===== src/rtl/rd53_bgp_trim_sar_pkg.sv =====
// Shared types and parameter checks for the RD53 bandgap trim SAR controller.
package rd53_bgp_pkg;

  typedef enum logic [1:0] {
    IDLE,
    SETTLE,
    DECIDE
  } bgp_sar_state_t;

  // True when the parameter set can be built: 1..8 trim bits, at least 3 settle
  // cycles (two go to the synchroniser), and a reset code that fits the trim word.
  function automatic bit params_ok(input int unsigned trim_w,
                                   input int unsigned settle_cyc,
                                   input int unsigned reset_code);
    return (trim_w >= 1) && (trim_w <= 8) && (settle_cyc >= 3) &&
           (reset_code < (32'd1 << trim_w));
  endfunction

endpackage


===== src/rtl/rd53_bgp_trim_sar_if.sv =====
// Control/status bundle between the configuration side and the trim controller.
interface rd53_bgp_trim_sar_if #(
  parameter int unsigned TRIM_W = 5
);
  logic              start;
  logic              manual_load;
  logic [TRIM_W-1:0] manual_code;
  logic              cmp_hi;
  logic [TRIM_W-1:0] trim;
  logic              busy;
  logic              done;
  logic              locked;
  logic              err;

  modport master (
    output start, manual_load, manual_code, cmp_hi,
    input  trim, busy, done, locked, err
  );

  modport slave (
    input  start, manual_load, manual_code, cmp_hi,
    output trim, busy, done, locked, err
  );
endinterface


===== src/rtl/rd53_bgp_cmp_sync.sv =====
// Two-flop synchroniser for the asynchronous bandgap comparator output.
module rd53_bgp_cmp_sync (
  input  logic clk,
  input  logic rst,
  input  logic d,
  output logic q
);
  logic meta_q, sync_q;

  // Shift the comparator through two flops; synchronous reset clears both.
  always_ff @(posedge clk) begin
    if (rst) begin
      meta_q <= 1'b0;
      sync_q <= 1'b0;
    end else begin
      meta_q <= d;
      sync_q <= meta_q;
    end
  end

  assign q = sync_q;
endmodule


===== src/rtl/rd53_bgp_trim_sar.sv =====
// Bandgap trim controller: holds the trim code and runs an MSB-first SAR search
// against the comparator, or loads a configuration word directly.
module rd53_bgp_trim_sar
  import rd53_bgp_pkg::*;
#(
  parameter int unsigned TRIM_W     = 5,
  parameter int unsigned SETTLE_CYC = 16,
  parameter int unsigned RESET_CODE = 0
) (
  input logic               clk,
  input logic               rst,
  rd53_bgp_trim_sar_if.slave bus
);
  localparam int unsigned CW = $clog2(SETTLE_CYC + 1);
  localparam int unsigned KW = (TRIM_W > 1) ? $clog2(TRIM_W) : 1;
  localparam logic [TRIM_W-1:0] MsbCode = TRIM_W'(1) << (TRIM_W - 1);

  if (!params_ok(TRIM_W, SETTLE_CYC, RESET_CODE)) begin : g_param_check
    $fatal(1, "rd53_bgp_trim_sar: illegal TRIM_W/SETTLE_CYC/RESET_CODE");
  end

  bgp_sar_state_t    state_q;
  logic [CW-1:0]     cnt_q;
  logic [KW-1:0]     k_q;
  logic [TRIM_W-1:0] trim_q;
  logic              busy_q, done_q, locked_q, err_q;
  logic              cmp_sync;
  logic              cmp_bit;
  logic [TRIM_W-1:0] code_dec;

  rd53_bgp_cmp_sync u_cmp_sync (
    .clk (clk),
    .rst (rst),
    .d   (bus.cmp_hi),
    .q   (cmp_sync)
  );

  // An undriven comparator resolves to 1, which steps the trim down (lower VREF).
  assign cmp_bit = (cmp_sync === 1'b0) ? 1'b0 : 1'b1;

  // Code after resolving bit k: clear it if VREF is high, then raise the next trial bit.
  always_comb begin
    code_dec = trim_q;
    code_dec[k_q] = trim_q[k_q] & ~cmp_bit;
    if (k_q != '0) code_dec[k_q - KW'(1)] = 1'b1;
  end

  // SAR FSM, settle counter and all registered outputs.
  always_ff @(posedge clk) begin
    if (rst) begin
      state_q  <= IDLE;
      cnt_q    <= '0;
      k_q      <= '0;
      trim_q   <= TRIM_W'(RESET_CODE);
      busy_q   <= 1'b0;
      done_q   <= 1'b0;
      locked_q <= 1'b0;
      err_q    <= 1'b0;
    end else begin
      done_q <= 1'b0;
      if (bus.manual_load) begin
        // Manual load aborts any search silently and wins over START.
        state_q  <= IDLE;
        cnt_q    <= '0;
        trim_q   <= bus.manual_code;
        busy_q   <= 1'b0;
        locked_q <= 1'b0;
        err_q    <= 1'b0;
      end else begin
        unique case (state_q)
          IDLE: begin
            if (bus.start) begin
              state_q  <= SETTLE;
              cnt_q    <= '0;
              k_q      <= KW'(TRIM_W - 1);
              trim_q   <= MsbCode;
              busy_q   <= 1'b1;
              locked_q <= 1'b0;
              err_q    <= 1'b0;
            end
          end
          SETTLE: begin
            if (cnt_q == CW'(SETTLE_CYC - 1)) begin
              cnt_q   <= '0;
              state_q <= DECIDE;
            end else begin
              cnt_q <= cnt_q + CW'(1);
            end
          end
          DECIDE: begin
            trim_q <= code_dec;
            if (k_q != '0) begin
              k_q     <= k_q - KW'(1);
              state_q <= SETTLE;
            end else begin
              state_q  <= IDLE;
              busy_q   <= 1'b0;
              done_q   <= 1'b1;
              locked_q <= 1'b1;
              err_q    <= (code_dec == '0) || (&code_dec);
            end
          end
          default: state_q <= IDLE;
        endcase
      end
    end
  end

  // Flag a comparator that is not driven to a clean level when it is used.
  always_ff @(posedge clk) begin
    if (!rst && state_q == DECIDE) assert (!$isunknown(cmp_sync));
  end

  assign bus.trim   = trim_q;
  assign bus.busy   = busy_q;
  assign bus.done   = done_q;
  assign bus.locked = locked_q;
  assign bus.err    = err_q;
endmodule


===== src/flat_wrapper.sv =====
// flat-port wrapper written by rule: the top's interface ports become plain ports
module rd53_bgp_trim_sar_flat import rd53_bgp_pkg::*;
#(
  parameter int unsigned TRIM_W     = 5,
  parameter int unsigned SETTLE_CYC = 16,
  parameter int unsigned RESET_CODE = 0
)
  (clk, rst, bus_start, bus_manual_load, bus_manual_code, bus_cmp_hi, bus_trim, bus_busy, bus_done, bus_locked, bus_err);
  rd53_bgp_trim_sar_if #(.TRIM_W(TRIM_W)) bus_i ();
  input logic clk;
  input logic rst;
  input wire logic [$bits(bus_i.start)-1:0] bus_start;
  input wire logic [$bits(bus_i.manual_load)-1:0] bus_manual_load;
  input wire logic [$bits(bus_i.manual_code)-1:0] bus_manual_code;
  input wire logic [$bits(bus_i.cmp_hi)-1:0] bus_cmp_hi;
  output wire logic [$bits(bus_i.trim)-1:0] bus_trim;
  output wire logic [$bits(bus_i.busy)-1:0] bus_busy;
  output wire logic [$bits(bus_i.done)-1:0] bus_done;
  output wire logic [$bits(bus_i.locked)-1:0] bus_locked;
  output wire logic [$bits(bus_i.err)-1:0] bus_err;
  assign bus_i.start = bus_start;
  assign bus_i.manual_load = bus_manual_load;
  assign bus_i.manual_code = bus_manual_code;
  assign bus_i.cmp_hi = bus_cmp_hi;
  assign bus_trim = bus_i.trim;
  assign bus_busy = bus_i.busy;
  assign bus_done = bus_i.done;
  assign bus_locked = bus_i.locked;
  assign bus_err = bus_i.err;
  rd53_bgp_trim_sar #(.TRIM_W(TRIM_W), .SETTLE_CYC(SETTLE_CYC), .RESET_CODE(RESET_CODE)) u_core (.clk(clk), .rst(rst), .bus(bus_i));
endmodule

===== config.mk =====
export PLATFORM = asap7
export DESIGN_NAME = rd53_bgp_trim_sar_flat
export DESIGN_NICKNAME = d
export VERILOG_FILES = /design/src/rtl/rd53_bgp_trim_sar_pkg.sv /design/src/rtl/rd53_bgp_trim_sar_if.sv /design/src/rtl/rd53_bgp_cmp_sync.sv /design/src/rtl/rd53_bgp_trim_sar.sv /design/src/flat_wrapper.sv
export SDC_FILE = /design/constraint.sdc
export NUM_CORES = 1
export LEC_CHECK = 0
export ABC_AREA = 1
export BUFFER_PORTS_ARGS = -buffer_cell BUFx3_ASAP7_75t_R
export CAP_MARGIN = 10
export CORE_UTILIZATION = 55
export CORNER = TC
export CTS_CLUSTER_SIZE = 12
export DETAILED_ROUTE_END_ITERATION = 12
export GPL_ROUTABILITY_DRIVEN = 0
export GPL_TIMING_DRIVEN = 0
export PLACE_DENSITY = 0.78
export SYNTH_ARGS = -nofsm -noshare
export SYNTH_HDL_FRONTEND = slang
export SYNTH_SLANG_ARGS = --single-unit
export TNS_END_PERCENT = 100

===== constraint.sdc =====
# times in ps, capacitances in fF
create_clock -name clk -period 380 [get_ports clk]
set_clock_uncertainty 20 [all_clocks]
set_input_delay 38 -clock clk [delete_from_list [all_inputs] [get_ports clk]]
set_output_delay 38 -clock clk [all_outputs]
set_load 0.5 [all_outputs]

===== asap7_excerpts/config.mk =====
# Some lines of asap7/config.mk
# The design's config.mk overrides what is set with ?=.
export DONT_USE_CELLS          = *x1p*_ASAP7* *xp*_ASAP7*
export DONT_USE_CELLS          += SDF* ICG*
export PLACE_DENSITY ?= 0.60
export MIN_ROUTING_LAYER       ?= M2
export MIN_CLK_ROUTING_LAYER   ?= M4
export MAX_ROUTING_LAYER       ?= M7

===== asap7_excerpts/tech.lef =====
# Some lines of asap7/lef/asap7_tech_1x_201209.lef
LAYER M2
  TYPE ROUTING ;
  DIRECTION HORIZONTAL ;
  WIDTH 0.018 ;
  PITCH 0.045 0.036 ;
END M2
LAYER M3
  TYPE ROUTING ;
  DIRECTION VERTICAL ;
  PITCH 0.036 ;
  WIDTH 0.018 ;
END M3
LAYER M4
  TYPE ROUTING ;
  DIRECTION HORIZONTAL ;
  PITCH 0.048 ;
  WIDTH 0.024 ;
END M4
LAYER M5
  TYPE ROUTING ;
  DIRECTION VERTICAL ;
  PITCH 0.048 ;
  WIDTH 0.024 ;
END M5
LAYER M6
  TYPE ROUTING ;
  DIRECTION HORIZONTAL ;
  PITCH 0.064 ;
  WIDTH 0.032 ;
END M6
LAYER M7
  TYPE ROUTING ;
  DIRECTION VERTICAL ;
  PITCH 0.064 ;
  WIDTH 0.032 ;
  TYPE ROUTING ;
  DIRECTION VERTICAL ;
END M7
# Some lines of asap7/lef/asap7sc7p5t_28_R_1x_220121a.lef
SITE asap7sc7p5t
  CLASS CORE ;
  SIZE 0.054 BY 0.270 ;
END asap7sc7p5t

===== asap7_excerpts/setRC.tcl =====
# Some lines of asap7/setRC.tcl
# Resistance in kohm and capacitance in fF, per um of wire. Final timing uses extracted values instead.
set_layer_rc -layer M2 -resistance 4.62311E-02 -capacitance 1.84542E-01
set_layer_rc -layer M3 -resistance 3.63251E-02 -capacitance 1.53955E-01
set_layer_rc -layer M4 -resistance 2.03083E-02 -capacitance 1.89434E-01
set_layer_rc -layer M5 -resistance 1.93005E-02 -capacitance 1.71593E-01
set_layer_rc -layer M6 -resistance 1.18619E-02 -capacitance 1.76146E-01
set_layer_rc -layer M7 -resistance 1.25311E-02 -capacitance 1.47030E-01
set_wire_rc -signal -resistance 3.23151E-02 -capacitance 1.73323E-01
set_wire_rc -clock -resistance 5.13971E-02 -capacitance 1.44549E-01

===== asap7_excerpts/cells.lib =====
/* An excerpt, not the whole library; the values are those that the flow read. It holds, for a
   selection of cell families, the type with the most instances after synthesis (run 1). It also
   covers part of the worst setup path after synthesis (run 1). Some of that path's arcs have their
   delay table, with only the index points near the path's slews and loads. The other tables are
   samples, cut to their first index points. All files have the units and conditions of the first.
   Other cells, attributes and tables are omitted. */
/* asap7/lib/NLDM/asap7sc7p5t_AO_RVT_TT_nldm_211120.lib.gz */
library (asap7sc7p5t_AO_RVT_TT_nldm_211120) {
  delay_model : table_lookup;
  capacitive_load_unit (1,ff);
  leakage_power_unit : "1pW";
  time_unit : "1ps";
  voltage_unit : "1V";
  nom_temperature : 25;
  nom_voltage : 0.7;
  operating_conditions (PVT_0P7V_25C) {
    process : 1;
    temperature : 25;
    voltage : 0.7;
  }
  lu_table_template (delay_template_7x7_x1) {
    variable_1 : input_net_transition;
    variable_2 : total_output_net_capacitance;
  }
  cell (AO21x1_ASAP7_75t_R) {
    area : 0.08748;
    leakage_power () {
      value : 121.333;
    }
    pin (Y) {
      direction : output;
      function : "(A1 * A2) + (B)";
    }
    pin (A1) {
      direction : input;
      capacitance : 0.556025;
    }
    pin (A2) {
      direction : input;
      capacitance : 0.57002;
    }
    pin (B) {
      direction : input;
      capacitance : 0.570737;
    }
  }
  cell (AOI21x1_ASAP7_75t_R) {
    area : 0.11664;
    pin (Y) {
      direction : output;
      function : "(!A1 * !B) + (!A2 * !B)";
      timing () {
        related_pin : "A2";
        timing_sense : negative_unate;
        timing_type : combinational;
        cell_fall (delay_template_7x7_x1) {
          index_1 ("40, 80");
          index_2 ("0.72, 1.44, 2.88, 5.76");
          values ( \
            "13.8808, 16.7794, 21.8327, 30.7354", \
            "17.7701, 21.5903, 27.9274, 38.5339" \
          );
        }
      }
    }
    pin (A1) {
      direction : input;
      capacitance : 1.11252;
    }
    pin (A2) {
      direction : input;
      capacitance : 0.963289;
    }
    pin (B) {
      direction : input;
      capacitance : 1.13437;
    }
  }
}
/* asap7/lib/NLDM/asap7sc7p5t_INVBUF_RVT_TT_nldm_220122.lib.gz */
library (asap7sc7p5t_INVBUF_RVT_TT_nldm_211120) {
  lu_table_template (delay_template_7x7_x1) {
    variable_1 : input_net_transition;
    variable_2 : total_output_net_capacitance;
  }
  cell (BUFx6f_ASAP7_75t_R) {
    area : 0.1458;
    pin (Y) {
      direction : output;
      function : "A";
      timing () {
        related_pin : "A";
        timing_sense : positive_unate;
        timing_type : combinational;
        cell_fall (delay_template_7x7_x1) {
          index_1 ("20, 40");
          index_2 ("5.76, 11.52, 23.04");
          values ( \
            "23.4789, 27.2467, 33.9522", \
            "29.6023, 33.501, 40.2615" \
          );
        }
      }
    }
    pin (A) {
      direction : input;
      capacitance : 1.20287;
    }
  }
  cell (INVx1_ASAP7_75t_R) {
    area : 0.04374;
    leakage_power () {
      value : 51.1588;
    }
    pin (Y) {
      direction : output;
      function : "!A";
    }
    pin (A) {
      direction : input;
      capacitance : 0.619928;
    }
  }
}
/* asap7/lib/NLDM/asap7sc7p5t_OA_RVT_TT_nldm_211120.lib.gz */
library (asap7sc7p5t_OA_RVT_TT_nldm_211120) {
  lu_table_template (delay_template_7x7_x1) {
    variable_1 : input_net_transition;
    variable_2 : total_output_net_capacitance;
  }
  cell (OAI21x1_ASAP7_75t_R) {
    area : 0.11664;
    pin (Y) {
      direction : output;
      function : "(!A1 * !A2) + (!B)";
      timing () {
        related_pin : "A2";
        timing_sense : negative_unate;
        timing_type : combinational;
        cell_rise (delay_template_7x7_x1) {
          index_1 ("10, 20");
          index_2 ("0.72, 1.44, 2.88");
          values ( \
            "11.6909, 14.5349, 20.1832", \
            "14.1583, 17.2087, 22.8561" \
          );
        }
      }
    }
    pin (A1) {
      direction : input;
      capacitance : 1.1124;
    }
    pin (A2) {
      direction : input;
      capacitance : 0.952497;
    }
    pin (B) {
      direction : input;
      capacitance : 1.25069;
    }
  }
}
/* asap7/lib/NLDM/asap7sc7p5t_SEQ_RVT_TT_nldm_220123.lib */
library (asap7sc7p5t_SEQ_RVT_TT_nldm_220123) {
  lu_table_template (delay_template_7x7) {
    variable_1 : input_net_transition;
    variable_2 : total_output_net_capacitance;
  }
  power_lut_template (passive_power_template_7x1) {
    variable_1 : input_transition_time;
  }
  cell (DFFHQNx1_ASAP7_75t_R) {
    area : 0.2916;
    leakage_power () {
      value : 229.737;
    }
    pin (QN) {
      direction : output;
      function : "IQN";
      timing () {
        related_pin : "CLK";
        timing_sense : non_unate;
        timing_type : rising_edge;
        cell_fall (delay_template_7x7) {
          index_1 ("5, 10");
          index_2 ("0.72, 1.44, 2.88");
          values ( \
            "45.3965, 50.6291, 58.9449", \
            "47.1353, 52.3665, 60.6831" \
          );
        }
      }
    }
    pin (CLK) {
      direction : input;
      capacitance : 0.474736;
      internal_power () {
        when : "(!D * !QN)";
        fall_power (passive_power_template_7x1) {
          index_1 ("5, 10, 20");
          values ( \
            "0.573837, 0.570405, 0.564506" \
          );
        }
      }
    }
    pin (D) {
      direction : input;
      capacitance : 0.558822;
    }
    ff (IQN,IQNN) {
      clocked_on : "CLK";
      next_state : "!D";
    }
  }
}
/* asap7/lib/NLDM/asap7sc7p5t_SIMPLE_RVT_TT_nldm_211120.lib.gz */
library (asap7sc7p5t_SIMPLE_RVT_TT_nldm_211120) {
  lu_table_template (delay_template_7x7_x1) {
    variable_1 : input_net_transition;
    variable_2 : total_output_net_capacitance;
  }
  cell (NAND2x1_ASAP7_75t_R) {
    area : 0.08748;
    leakage_power () {
      value : 91.2355;
    }
    pin (Y) {
      direction : output;
      function : "(!A) + (!B)";
      timing () {
        related_pin : "A";
        timing_sense : negative_unate;
        timing_type : combinational;
        cell_fall (delay_template_7x7_x1) {
          index_1 ("5, 10, 20, 40");
          index_2 ("0.72, 1.44");
          values ( \
            "7.47976, 9.5856", \
            "8.81233, 10.9406", \
            "10.6367, 13.1409", \
            "13.2224, 16.3091" \
          );
        }
      }
    }
    pin (A) {
      direction : input;
      capacitance : 0.990183;
    }
    pin (B) {
      direction : input;
      capacitance : 0.990331;
    }
  }
  cell (NOR2x1_ASAP7_75t_R) {
    area : 0.08748;
    leakage_power () {
      value : 82.0628;
    }
    pin (Y) {
      direction : output;
      function : "(!A * !B)";
      timing () {
        related_pin : "B";
        timing_sense : negative_unate;
        timing_type : combinational;
        cell_fall (delay_template_7x7_x1) {
          index_1 ("10, 20, 40");
          index_2 ("0.72, 1.44");
          values ( \
            "9.06089, 11.5417", \
            "11.6821, 14.8341", \
            "15.2783, 19.5744" \
          );
        }
      }
    }
    pin (A) {
      direction : input;
      capacitance : 1.00136;
    }
    pin (B) {
      direction : input;
      capacitance : 1.01718;
    }
  }
}

; Word-level counts from Yosys, hierarchy flattened
; Index checks and enable logic that the tools add are counted.
[totals]
out_inout_bits = 9
input_bits = 10
reg_bits = 21
[op_classes]
addsub = 2
n_lt_le_gt_ge = 4
n_bitwise = 4
n_reduce_logical = 17
eq_ne = 9
muxes = 30
[ops]
columns = op, n
row1 = 5-bit 2-to-1 mux, 5
row2 = 5-bit one-hot mux with 2 select lines, 2
row3 = 1-bit 2-to-1 mux, 10
row4 = "3-bit by 4-bit < comparator with 1-bit output, second input constant", 2
row5 = 1-bit demux with 3-bit select, 2
row6 = "3-bit by 1-bit greater-or-equal comparator with 1-bit output, second input constant", 2
row7 = 3-bit 2-to-1 mux, 2
row8 = 1-bit one-hot mux with 2 select lines, 3
row9 = 2-bit one-hot mux with 3 select lines, 1
row10 = 3-bit one-hot mux with 2 select lines, 1
row11 = 2-bit AND reduction, 3
row12 = 3-bit nonzero test, 2
row13 = "5-bit by 1-bit adder with 5-bit output, second input constant", 1
row14 = 5-bit bitwise mux, 1
row15 = "5-bit by 4-bit equality test with 1-bit output, second input constant", 1
row16 = 5-bit zero test, 1
row17 = 5-bit OR, 1
row18 = 5-bit AND reduction, 1
row19 = 2-bit 2-to-1 mux, 2
row20 = "2-bit by 1-bit != test with 1-bit output, second input constant", 2
row21 = "2-bit != test, second input constant", 2
row22 = 4-bit AND reduction, 1
row23 = 2-bit nonzero test, 2
row24 = 1-bit binary-select mux with 3-bit select, 1
row25 = other kinds (13), 15

; Logic depth before layout (Yosys ltp)
; Gate-level depths: netlist (run 1).
[logic_depth]
depth_word = 11
mapped_depth = 12

; Hierarchy
; From an unflattened synthesis (run 1), not the netlist that was laid out.
[unflattened]
hier_cells = 150
area_unflattened_um2 = 17.336
[by_module_without_submodules]
columns = mod, seq_area_each_um2, area_per_inst_um2, n_inst, cells_each
row1 = rd53_bgp_trim_sar, 5.540, 16.359, 1, 144
row2 = rd53_bgp_cmp_sync, 0.583, 0.977, 1, 6

; Least setup slack after synthesis (run 1)
; Ideal clock, no wire load.
[synth_path]
path_kind = reg-to-reg
startpoint = reg u_core.k_q[0]
endpoint = reg u_core.err_q, in the netlist u_core.bus.err
path_stages_with_launch = 13
path_buffers = 1
setup_slack_ps = 99.5
setup_time_ps = 20.6
arrival_ps = 239.8
synth_period_minus_slack_ps = 280.5
path_cell_list = DFFHQNx1 -> BUFx6f -> INVx2 -> NAND3x1 -> NOR2x1 -> NOR2x1 -> AOI21x1 -> AOI21x1 -> INVx1 -> NAND2x1 -> NOR2x1 -> NOR2x1 -> OAI21x1
[synth_via]
elab_chain_cells = 11
[synth_lines]
columns = element, line_no
row1 = from (decl), rd53_bgp_trim_sar.sv:24  ; logic [KW-1:0] k_q;
row2 = from (signal assigned), rd53_bgp_trim_sar.sv:75  ; k_q <= KW'(TRIM_W - 1);
row3 = from (signal assigned), rd53_bgp_trim_sar.sv:93  ; k_q <= k_q - KW'(1);
row4 = 3-bit by 1-bit subtractor with 3-bit output (tied with other cells), rd53_bgp_trim_sar.sv:45  ; if (k_q != '0) code_dec[k_q - KW'(1)] = 1'b1;
row5 = 3-bit by 4-bit < comparator with 1-bit output (not written as such) (tied with other cells), rd53_bgp_trim_sar.sv:45
row6 = 1-bit logical AND (not written as such) / 1-bit 2-to-1 mux (equally long branches), "rd53_bgp_trim_sar.sv:45, rd53_bgp_trim_sar.sv:44"
row7 = 1-bit 2-to-1 mux (not written as such) / 1-bit demux with 3-bit select (equally long branches), "rd53_bgp_trim_sar.sv:45, rd53_bgp_trim_sar.sv:44"
row8 = 1-bit demux with 3-bit select / 5-bit bitwise mux (equally long branches), "rd53_bgp_trim_sar.sv:45, rd53_bgp_trim_sar.sv:44"
row9 = 5-bit OR (no line), n/a
row10 = 5-bit 2-to-1 mux, rd53_bgp_trim_sar.sv:45
row11 = 5-bit zero test / 5-bit AND reduction (equally long branches), rd53_bgp_trim_sar.sv:100  ; err_q <= (code_dec == '0) || (&code_dec);
row12 = 1-bit logical OR, rd53_bgp_trim_sar.sv:100
row13 = 1-bit 2-to-1 mux, rd53_bgp_trim_sar.sv:92  ; if (k_q != '0) begin
row14 = 1-bit one-hot mux with 2 select lines, rd53_bgp_trim_sar.sv:70  ; unique case (state_q)
row15 = to (signal assigned), rd53_bgp_trim_sar.sv:100
row16 = to (decl), rd53_bgp_trim_sar.sv:26  ; logic busy_q, done_q, locked_q, err_q;
; Parallel ways exist; a longest one is shown, timed or not. The select of a mux whose other input is x is not followed.
; A chain may end at the register's enable or synchronous reset.

; Worst setup path in the final report (run 1)
; Same ends and word-level chain as after synthesis.

; The excerpt's cells in the synthesized netlist (run 1)
[synth_cell_usage]
columns = cell_type, n, area_um2
row1 = INVx1, 31, 1.356
row2 = DFFHQNx1, 21, 6.124
row3 = NOR2x1, 21, 1.837
row4 = NAND2x1, 18, 1.575
row5 = AO21x1, 12, 1.050
row6 = AOI21x1, 8, 0.933
row7 = OAI21x1, 5, 0.583
row8 = BUFx6f, 2, 0.292
row9 = types not in the excerpt (20), 53, 5.759
row10 = all cells, 171, 19.508

; Cell delays on the worst setup path before layout (run 1)
; Ideal clock, no wire load.
[synth_path_start]
path_kind = reg-to-reg
launch_clk_at_ps = 0.0
[synth_arcs]
columns = cell_type, pins, edges, input_transition_ps, fanout, load_fF, arc_delay_ps
row1 = DFFHQNx1, CLK -> QN, rise -> fall, 0.0, 1, 1.20, 47.2
row2 = BUFx6f, A -> Y, fall -> fall, 22.9, 7, 7.50, 25.5
row3 = INVx2, A -> Y, fall -> rise, 13.5, 4, 3.86, 14.4
row4 = NAND3x1, A -> Y, rise -> fall, 19.6, 4, 3.27, 18.8
row5 = NOR2x1, B -> Y, fall -> rise, 26.8, 1, 1.02, 15.1
row6 = NOR2x1, B -> Y, rise -> fall, 18.2, 1, 0.96, 12.2
row7 = AOI21x1, A2 -> Y, fall -> rise, 14.7, 4, 3.93, 25.5
row8 = AOI21x1, A2 -> Y, rise -> fall, 41.2, 2, 1.57, 17.4
row9 = INVx1, A -> Y, fall -> rise, 20.2, 2, 1.56, 15.8
row10 = NAND2x1, A -> Y, rise -> fall, 18.8, 1, 1.00, 11.4
row11 = NOR2x1, A -> Y, fall -> rise, 14.3, 1, 1.02, 13.3
row12 = NOR2x1, B -> Y, rise -> fall, 15.4, 1, 0.95, 11.4
row13 = OAI21x1, A2 -> Y, fall -> rise, 13.3, 1, 0.56, 11.9
[synth_capture]
arrival_ps = 239.8
required_ps = 339.4
setup_slack_ps = 99.5

==> key figures, run 1 <==
Floorplanning
  – Die height: 7.955 um
  – Std cell rows: 21
  – Chip width: 7.955 um
  – DIE AREA: around 63 um2
  – Initial Utilization: 58.45%
  – Ports: 19
  – Total core area: 33.37 um2

Finish
  – Final nets: 208
  – Most frequent cells in the layout: INVx1 (31), NOR2x1 (21), DFFHQNx1 (21)
  – Fillers: 200
  – Ant. Diodes: 0
  – Layout area overhead: 18.01%
  – Share of layout cells above drive strength 1: 28.43%
  – Most common cell after layout, fill and taps aside: INVx1

Worst setup path
  – CP Capture Type: flop
  – Setup CP Type: reg2reg
  – Worst Path Required: 399 ps
  – Reg2reg path depth: 12
  – Worst reg2reg endpoint: u_core.bus.err
  – RR Startpoint: u_core.k_q[0]
  – FF-to-FF setup slack: 80 ps
  – Critical Path AT: 318 ps
  – Largest fanout on the critical path: 7
  – Startpoint types: flop

Global routing
  – GRT M2 Usage: 16.10%
  – First-pass GRT wire length: approximately 570 um
  – Top Usage Layer GRT: M2
  – GR M4 Demand/Resource: under 10%
  – M3 usage: 14.81%
  – Largest net degree at the start of global routing: 13
  – Grt total ovfl: 0
  – GRT Util Overall: 7.233%
  – Vias in the first global route: between 1000 and 1500

Routing
  – DRT M2 WL: ~130 um
  – WL per Instance: roughly 1.4 um
  – DR WL M3: around 170 um
  – Routed vias/inst: 6.050
  – DRC: 0
  – DR WL M4: 25 um
  – First-pass DRT Iterations: 2
  – DRT antenna net count: 0
  – Post-Route WL: 340 um
  – 1st-iter DRT viols: 17
  – Via count: roughly 1400

Synth
  – Primary FF master, synth: DFFHQNx1
  – Synth Instances: 171
  – Syn_nets: 181
  – Synth Register Bits: 21
  – Top cell type's share of synthesized area: a little under a third
  – Library cells used by synthesis: 28
  – Synth area leaders: DFFHQNx1 (31%), NOR2x1 (9.4%), NAND2x1 (8.1%)
  – Synth area leader: DFFHQNx1
  – Synth warn: 1
  – Ys async rst share: 0%
  – Register area share after synthesis: a little under a third
  – Mapped Area: ~20 um2
  – Mean Syn Cell Area: between 0.1 and 0.15 um2

Run status
  – Status: completed

Clock network
  – Setup bufs post-CTS: 0
  – H-tree depth: 1
  – Post_cts resized: 0
  – Total CTS buffers: 3
  – CTS tree: done
  – CTS root buffer: BUFx2
  – Clock sinks: 21
  – Worst-skew pair later-pin latency: 47 ps
  – Clock buffer depth: 2
  – Clock-pin slew on the worst setup and hold paths: 36 ps

STA
  – Final hold vios: 0
  – Final Cycle Share: slightly below 80%
  – Tmin final: 299.6 ps
  – Setup TNS: 0 ps
  – Pins over their slew limit: 0
  – Setup Viol. Count Final: 0
  – Max frequency: 3338 MHz
  – Max_slew headroom: 79.74%
  – Least-Margin Pin Slew: 64.84 ps
  – RSZ-0062 raised after global routing: no

Placed design
  – I/O Buffers: 18
  – Detailed Place HPWL: 282.2 um

Worst hold path
  – Hold depth: 4
  – Hold Crit Class: in2reg
  – Hold Startpoint: rst
  – Worst Hold Path EP: u_core.u_cmp_sync.q

Power
  – Tot Pwr: 140.4 uW
  – Max VDD drop: 4545 uV
  – Pwr dens: 6097 nW/um2
  – Leak: 20.40 nW

Flow run
  – Total of max-cap violations: 0
==> state kept, by name, summed over array words and instances, names as in the netlist <==
name and count:
u_core.bus.err 1, u_core.u_cmp_sync.q 1, u_core.state_q 2, u_core.bus.locked 1, u_core.bus.busy 1, u_core.cnt_q 5, u_core.u_cmp_sync.meta_q 1, u_core.bus.trim 5
u_core.bus.done 1, u_core.k_q 3
==> Yosys cell counts (all sizes together) (2+ instances only) <==
cell type,count
BUF,3
NOR3,2
AO22,4
AO21,12
NAND2,20
INV,35
NOR2,22
OR3,2
NAND3,4
OA211,4
AND3,9
DFFHQN,21
AOI21,8
OA21,5
AND2,9
OR2,2
OAI21,5
==> cells by family after synthesis <==
logic type	count (synthesis)	share of synthesized area, %
AO/OA/AOI/OAI	41	22.94
AND/OR/NAND/NOR	71	35.35
buffers and inverters	38	10.31
flip-flops	21	31.39
==> where the power goes <==
part	leakage (nW)	internal [mW]	total [mW]	switching (mW)
sequential	4.66	0.0669	0.0687	0.00178
clock	0.512	0.0192	0.0390	0.0198
combinational	15.2	0.0142	0.0327	0.0185
total	20.4	0.100	0.140	0.0401
==> timing repair <==
| item | in CTS | in global routing |
|---|---|---|
| hold endpoints to repair | 2 | 1 |
| setup endpoints to repair | 0 | 0 |
| hold buffers | 3 | 1 |
==> worst max path at each step <==
stage          slack, ps              to          start  cells after the start
5_1_grt               67  u_core.bus.err  u_core.k_q[0]                     12
6_report              80  u_core.bus.err  u_core.k_q[0]                     12
3_5_place_dp          82  u_core.bus.err  u_core.k_q[0]                     12
3_3_place_gp          82  u_core.bus.err  u_core.k_q[0]                     12
4_1_cts               81  u_core.bus.err  u_core.k_q[0]                     12
2_1_floorplan        100  u_core.bus.err  u_core.k_q[0]                     12
==> layer usage <==
metal	share of wire, %	up-vias
M7	0	-
M6	0	0
M5	2.1	0
M4	7.4	14
M3	51	70
M2	39	764
M1	-	598
==> per-stage QoR <==
step / instances / instance area [um2] / hold slack (ps) / setup WS (ps) / util (%)
after global placement: 231 / 22.31 / 29.31 / 81.82 / 66.84
after global routing: 239 / 23.02 / 5.467 / 66.93 / 68.98
final: 239 / 23.02 / 7.567 / 80.43 / 68.98
after floorplan: 171 / 19.51 / 13.50 / 99.53 / -
after detailed placement: 231 / 22.31 / 29.65 / 81.59 / 66.84
after CTS: 238 / 22.95 / 0.3844 / 80.58 / 68.76
==> worst max-delay path: stages (launching register included) <==
cell and delay [ps]:
DFFHQNx1 58, BUFx6f 25, INVx2 17, NAND3x1 21
NOR2x1 16, NOR2x1 13, AOI21x1 28, AOI21x1 19
INVx1 18, NAND2x1 12, NOR2x1 14, NOR2x1 13
OAI21x1 13
==> area by class of cell <==
cell class              count  area (um2)  area share, %
flip-flops and latches     21       6.124          26.60
repair buffers             22       1.866          8.106
well taps                  42       1.225          5.320
inverters                  35       1.633          7.093
plain buffers               3      0.3791          1.647
clock buffers               4      0.4228          1.837
multi-input cells         112       11.37          49.40
Power figures use the tool's default switching activity.
==> run 2: changes to the inputs <==
--- a/config.mk
+++ b/config.mk
@@ -5,7 +5,7 @@
 export SDC_FILE = /design/constraint.sdc
 export NUM_CORES = 1
 export LEC_CHECK = 0
-export ABC_AREA = 1
+export ABC_AREA = 0
 export BUFFER_PORTS_ARGS = -buffer_cell BUFx3_ASAP7_75t_R
 export CAP_MARGIN = 10
 export CORE_UTILIZATION = 55
==> constraint.sdc (replaced) <==
# times in ps, capacitances in fF
create_clock -name clk -period 310 [get_ports clk]
set_clock_uncertainty 20 [all_clocks]
set_input_delay 31 -clock clk [delete_from_list [all_inputs] [get_ports clk]]
set_output_delay 31 -clock clk [all_outputs]
set_load 0.5 [all_outputs]
==> run 2 against run 1 <==
Effect of this change: sequential share of layout area down 0.051 points; largest cell class unchanged; core utilization up 0.77 points; maximum frequency up 3.3%; flip-flop and latch count unchanged.
==> key figures, run 2 <==
Run status
  – Status: completed

Power
  – Sw Share: 26.98%
  – Net switching power: 40.80 uW
  – Max VDD drop: 3943 uV
  – Internal power: between 100 and 150 uW
  – Clk pwr share: 24.7%
  – Leak: 21.73 nW
  – Tot Pwr: 151.2 uW
  – Pwr dens: 6555 nW/um2
  – Logic pwr share: 20.0%
  – Sequential power share: 55.4%

Routing
  – DRC: 0
  – DR WL M4: 28 um
  – Post-Route WL: 339 um
  – DRT M2 WL: ~140 um
  – Routed vias/inst: between 6 and 7
  – DRT antenna net count: 0
  – DR WL M3: 165 um
  – Via count: 1423
  – WL per Instance: 1.436 um
  – 1st-iter DRT viols: between 50 and 60
  – First-pass DRT Iterations: 4

STA
  – Setup TNS: 0 ps
  – Setup Viol. Count Final: 0
  – Pins over their slew limit: 0
  – Final hold vios: 0
  – RSZ-0062 raised after global routing: no
  – Final Cycle Share: between 90 and 100%
  – Tmin final: about 290 ps
  – Setup ws final: 20.08 ps
  – Max frequency: 3449 MHz
  – Max_slew headroom: 82.16%
  – Least-Margin Pin Slew: 57.10 ps
  – WHS: 4.154 ps

Floorplanning
  – Die height: 7.888 um
  – Total core area: about 33 um2
  – Initial Utilization: approximately 58%
  – Ports: 19
  – DIE AREA: 62.22 um2
  – Std cell rows: 21
  – Chip width: around 8 um

Flow run
  – Total of max-cap violations: 0

Clock network
  – Clock sinks: 21
  – Total CTS buffers: 3
  – Clock-pin slew on the worst setup and hold paths: 36 ps
  – CTS root buffer: BUFx2
  – Clock buffer depth: 2
  – Worst-skew pair later-pin latency: roughly 47 ps
  – CTS tree: done
  – H-tree depth: 1

Worst setup path
  – Critical path's top delay family: simple AND/OR/NAND/NOR gates
  – Worst path slowest cell: DFFHQNx1
  – Critical Path AT: 307 ps
  – Critical-path cell list: INVx1 > BUFx2 > OAI21x1 > OR3x1 > OR2x2 > NAND2x1 > OA211x2
  – Setup CP Type: reg2reg
  – CP Capture Type: flop
  – CP Launch Point: u_core.state_q[1]
  – Largest fanout on the critical path: 10
  – RR Startpoint: u_core.state_q[1]
  – Startpoint types: flop
  – Worst Path Required: 327 ps
  – Buf+Inv Stages, Crit Path: 2
  – Max incr delay on CP: 67 ps

Synth
  – Syn_nets: 170
  – Most common library cells after synthesis: DFFHQNx1 (21), INVx1 (20), NOR2x1 (15)
  – Synth Register Bits: 21
  – Synth area leader: DFFHQNx1
  – Mapped Area: between 15 and 20 um2
  – Synth area leaders: DFFHQNx1 (32%), NOR2x1 (6.9%), OR3x1 (6.4%)
  – Register area share after synthesis: 32.11%
  – Library cells used by synthesis: 30
  – Top cell type's share of synthesized area: 32.11%
  – Most common cell in the synthesized netlist: DFFHQNx1
  – Mean Syn Cell Area: around 0.12 um2
  – Synth Instances: 160
  – Synth warn: 1
  – Ys async rst share: 0%
  – Primary FF master, synth: DFFHQNx1

Global routing
  – First-pass GRT wire length: about 570 um
  – Vias in the first global route: between 1000 and 1500
  – GRT Util Overall: under 10%
  – Largest net degree at the start of global routing: 12
  – Grt total ovfl: 0

Worst hold path
  – Hold Startpoint: bus_start
  – Hold Crit Class: in2reg

Finish
  – Final nets: 205
  – Most frequent cells in the layout: BUFx3 (21), DFFHQNx1 (21), INVx1 (20)
  – Layout area overhead: 20.95%
  – Share of layout cells above drive strength 1: 40.21%
  – Ant. Diodes: 0
  – Post-Layout Cell Count: 236

Placed design
  – Placed insts: roughly 220
  – Detailed Place HPWL: 262.9 um
  – Dpl ws: 8.841 ps
  – I/O Buffers: 17
## run 2: area by class of cell
| class | instances | area [um2] |
|---|---|---|
| plain buffers | 9 | 0.8894 |
| flip-flops and latches | 21 | 6.124 |
| fillers | 191 | 10.00 |
| clock buffers | 4 | 0.2916 |
| multi-input cells | 106 | 10.92 |
| repair buffers | 30 | 2.479 |
| inverters | 24 | 1.137 |
| well taps | 42 | 1.225 |
## run 2: through the flow
| step | utilization, % | area (um2) |
|---|---|---|
| final | 69.75 | 23.07 |
| after global routing | 69.75 | 23.07 |
| after CTS | 68.96 | 22.80 |
| after detailed placement | 65.87 | 21.78 |
| after global placement | 65.87 | 21.78 |
| after floorplan | - | 19.07 |
## run 2: routing by layer
layer	global-route usage, %	vias up	share of wire (%)
M7	0	-	0
M1	-	607	-
M4	2.361	11	8.3
M6	0	0	0
M5	1.945	0	2.4
M3	14.47	59	49
M2	16.55	746	40
## run 2: power groups by stage
stage	Sequential (mW)	Clock (mW)	Combinational (mW)
floorplan	0.0869	0	0.0212
global placement	0.0872	0	0.0277
detailed placement	0.0872	0	0.0280
CTS	0.0837	0.0384	0.0302
global route	0.0838	0.0405	0.0316
finish	0.0837	0.0373	0.0302
## run 2: logic make-up after synthesis
family / share of synthesized area [%]
AOI/OAI and AO/OA: 23.39
and+or+nand+nor: 33.87
DFF: 32.11
buffers and inverters: 10.63
## run 2: timing repair
item	CTS	global route
resized for setup	0	0
setup endpoints to repair	0	2
hold buffers	10	0
setup buffers	0	3
endpoints found under the hold margin	10	0
## run 2: path summary, 6_finish.rpt
kind	to	slack, ps	cells past startpoint
max	u_core.k_q[0]	20	7
min	u_core.k_q[2]	4	3
max reg2reg	u_core.k_q[0]	20	7
min reg2reg	u_core.u_cmp_sync.q	29	1
## run 2: worst reg2reg max path, delay by kind of cell, from the launching register on
family,cells,stage delay (ps)
AO/OA/AOI/OAI,2,49
buffers and inverters,2,58
flip-flops,1,67
AND/OR/NAND/NOR,3,87
==> run 3: changes to the inputs <==
--- a/config.mk
+++ b/config.mk
@@ -8,13 +8,17 @@
 export ABC_AREA = 0
 export BUFFER_PORTS_ARGS = -buffer_cell BUFx3_ASAP7_75t_R
 export CAP_MARGIN = 10
-export CORE_UTILIZATION = 55
+export CELL_PAD_IN_SITES_DETAIL_PLACEMENT = 1
+export CELL_PAD_IN_SITES_GLOBAL_PLACEMENT = 2
+export CORE_UTILIZATION = 36
 export CORNER = TC
 export CTS_CLUSTER_SIZE = 12
 export DETAILED_ROUTE_END_ITERATION = 12
 export GPL_ROUTABILITY_DRIVEN = 0
 export GPL_TIMING_DRIVEN = 0
-export PLACE_DENSITY = 0.78
+export MAX_ROUTING_LAYER = M5
+export PLACE_DENSITY_LB_ADDON = 0.1
+export SETUP_SLACK_MARGIN = 15.0
 export SYNTH_ARGS = -nofsm -noshare
 export SYNTH_HDL_FRONTEND = slang
 export SYNTH_SLANG_ARGS = --single-unit
==> run 3 against run 2 <==
Effect of this change: core utilization fell by 24 points; global-route usage rose by 0.54 points; via count rose by 1.3%; power rose by 8.9%; clock-buffer cell count did not move; wire length rose by 17%; combinational power rose by 1%; cell count rose by 3.8%; critical endpoint is now u_core.bus.err; largest power group unchanged.
==> key figures, run 3 (same netlist as run 2, synthesis figures left out) <==
Flow run
  – Total of max-cap violations: 0

Floorplanning
  – Initial Utilization: 37.54%
  – Die height: 9.278 um
  – Std cell rows: 26
  – DIE AREA: 86.08 um2
  – Total core area: 50.80 um2
  – Ports: 19
  – Chip width: 9.278 um

Clock network
  – Clock buffer depth: 2
  – Total CTS buffers: 3
  – Worst-skew pair later-pin latency: 49 ps
  – Clock-pin slew on the worst setup and hold paths: slightly above 40 ps
  – CTS tree: done
  – H-tree depth: 1
  – Post_cts resized: 0
  – Clock sinks: 21
  – CTS root buffer: BUFx2

Worst hold path
  – Hold Startpoint: rst
  – Hold depth: 4
  – Hold Crit Class: in2reg
  – Worst Hold Path EP: u_core.bus.trim[4]

STA
  – Pins over their slew limit: 0
  – Least-Margin Pin Slew: 55.38 ps
  – Final hold vios: 0
  – RSZ-0062 raised after global routing: no
  – Setup Viol. Count Final: 0
  – Final Cycle Share: 90.66%
  – Tmin final: 281.1 ps
  – Max_slew headroom: about 83%
  – Max frequency: 3558 MHz
  – Setup TNS: 0 ps
  – WHS: between 0.6 and 0.7 ps

Routing
  – DR WL M4: 20 um
  – DRT M2 WL: 179 um
  – First-pass DRT Iterations: 3
  – Post-Route WL: 397 um
  – WL per Instance: 1.620 um
  – 1st-iter DRT viols: 19
  – DR WL M3: 187 um
  – Via count: 1442
  – Routed vias/inst: 5.886
  – DRT antenna net count: 0
  – DRC: 0

Worst setup path
  – Worst reg2reg endpoint: u_core.bus.err
  – Critical Path AT: 313 ps
  – Startpoint types: flop
  – Reg2reg path depth: 7
  – CP Capture Type: flop
  – FF-to-FF setup slack: 29 ps
  – Worst Path Required: about 340 ps
  – Setup CP Type: reg2reg
  – Largest fanout on the critical path: 10
  – RR Startpoint: u_core.k_q[1]

Finish
  – Fillers: 364
  – Layout area overhead: 22.63%
  – Final nets: between 200 and 250
  – Most frequent cells in the layout: DFFHQNx1 (21), INVx1 (20), BUFx3 (19), BUFx2 (19), NOR2x1 (15)
  – Most common cell after layout, fill and taps aside: DFFHQNx1
  – Share of layout cells above drive strength 1: 39.90%
  – Ant. Diodes: 0

Run status
  – Status: completed

Placed design
  – Detailed Place HPWL: 311.4 um
  – I/O Buffers: 17

Global routing
  – Grt total ovfl: 0
  – Vias in the first global route: 1454
  – First-pass GRT wire length: 664 um
  – GRT Util Overall: 7.786%
  – Largest net degree at the start of global routing: 13

Power
  – Leak: 21.62 nW
  – Pwr dens: a little over 7000 nW/um2
  – Max VDD drop: between 1000 and 1500 uV
==> run 3: report_power, final <==
part           internal, mW  switching (mW)  leakage, nW  total (mW)
sequential           0.0816         0.00195         4.66      0.0836
clock                0.0235          0.0270        0.512      0.0505
combinational        0.0156          0.0149         16.4      0.0306
==> run 3: how the worst max path moves through the flow <==
stage / startpoint / to / slack, ps / depth (start not counted)
after global placement: u_core.state_q[1] / u_core.k_q[0] / 14 / 7
after CTS: u_core.k_q[2] / u_core.bus.err / 30 / 7
final: u_core.k_q[1] / u_core.bus.err / 29 / 7
after detailed placement: u_core.state_q[1] / u_core.k_q[0] / 11 / 7
after floorplan: u_core.state_q[1] / u_core.k_q[0] / 29 / 7
after global routing: u_core.state_q[1] / u_core.k_q[1] / 23 / 7
==> run 3: layer usage <==
metal / share of wire [%] / up-vias / GRT usage (%)
M1: - / 605 / -
M2: 45 / 788 / 13.87
M3: 47 / 37 / 11.65
M4: 5.0 / 12 / 1.841
M5: 2.5 / 0 / 1.677
M6: 0 / 0 / -
M7: 0 / - / -
==> run 3: timing repair <==
action                                 in CTS  in global routing
setup endpoints to repair                   2                  0
hold buffers                               10                  1
setup buffers                               1                  0
endpoints found under the hold margin      10                  1
==> run 3: critical path, stage by stage (launching register included) <==
cell,delay (ps)
DFFHQNx1,59
BUFx6f,26
INVx2,14
AND5x2,42
NOR2x2,14
AO32x1,38
OA211x2,40
OR3x1,29
==> run 3: area by class of cell <==
type,count,area [um2],area share (%)
clock buffers,4,0.4228,1.808
well taps,52,1.516,6.484
multi-input cells,106,10.92,46.70
flip-flops and latches,21,6.124,26.18
plain buffers,9,0.8894,3.803
repair buffers,29,2.377,10.16
inverters,24,1.137,4.863
==> run 3: stage by stage <==
stage | instance area, um2 | setup slack (ps) | cells | util, % | power (mW)
6_report | 23.39 | 28.94 | 245 | 46.04 | 0.1647
5_1_grt | 23.39 | 22.91 | 245 | 46.04 | 0.1690
4_1_cts | 23.31 | 29.86 | 244 | 45.90 | 0.1650
3_5_place_dp | 22.07 | 11.45 | 229 | 43.46 | 0.1155
3_3_place_gp | 22.07 | 13.74 | 229 | 43.46 | 0.1153
2_1_floorplan | 19.07 | 29.04 | 160 | - | 0.1081
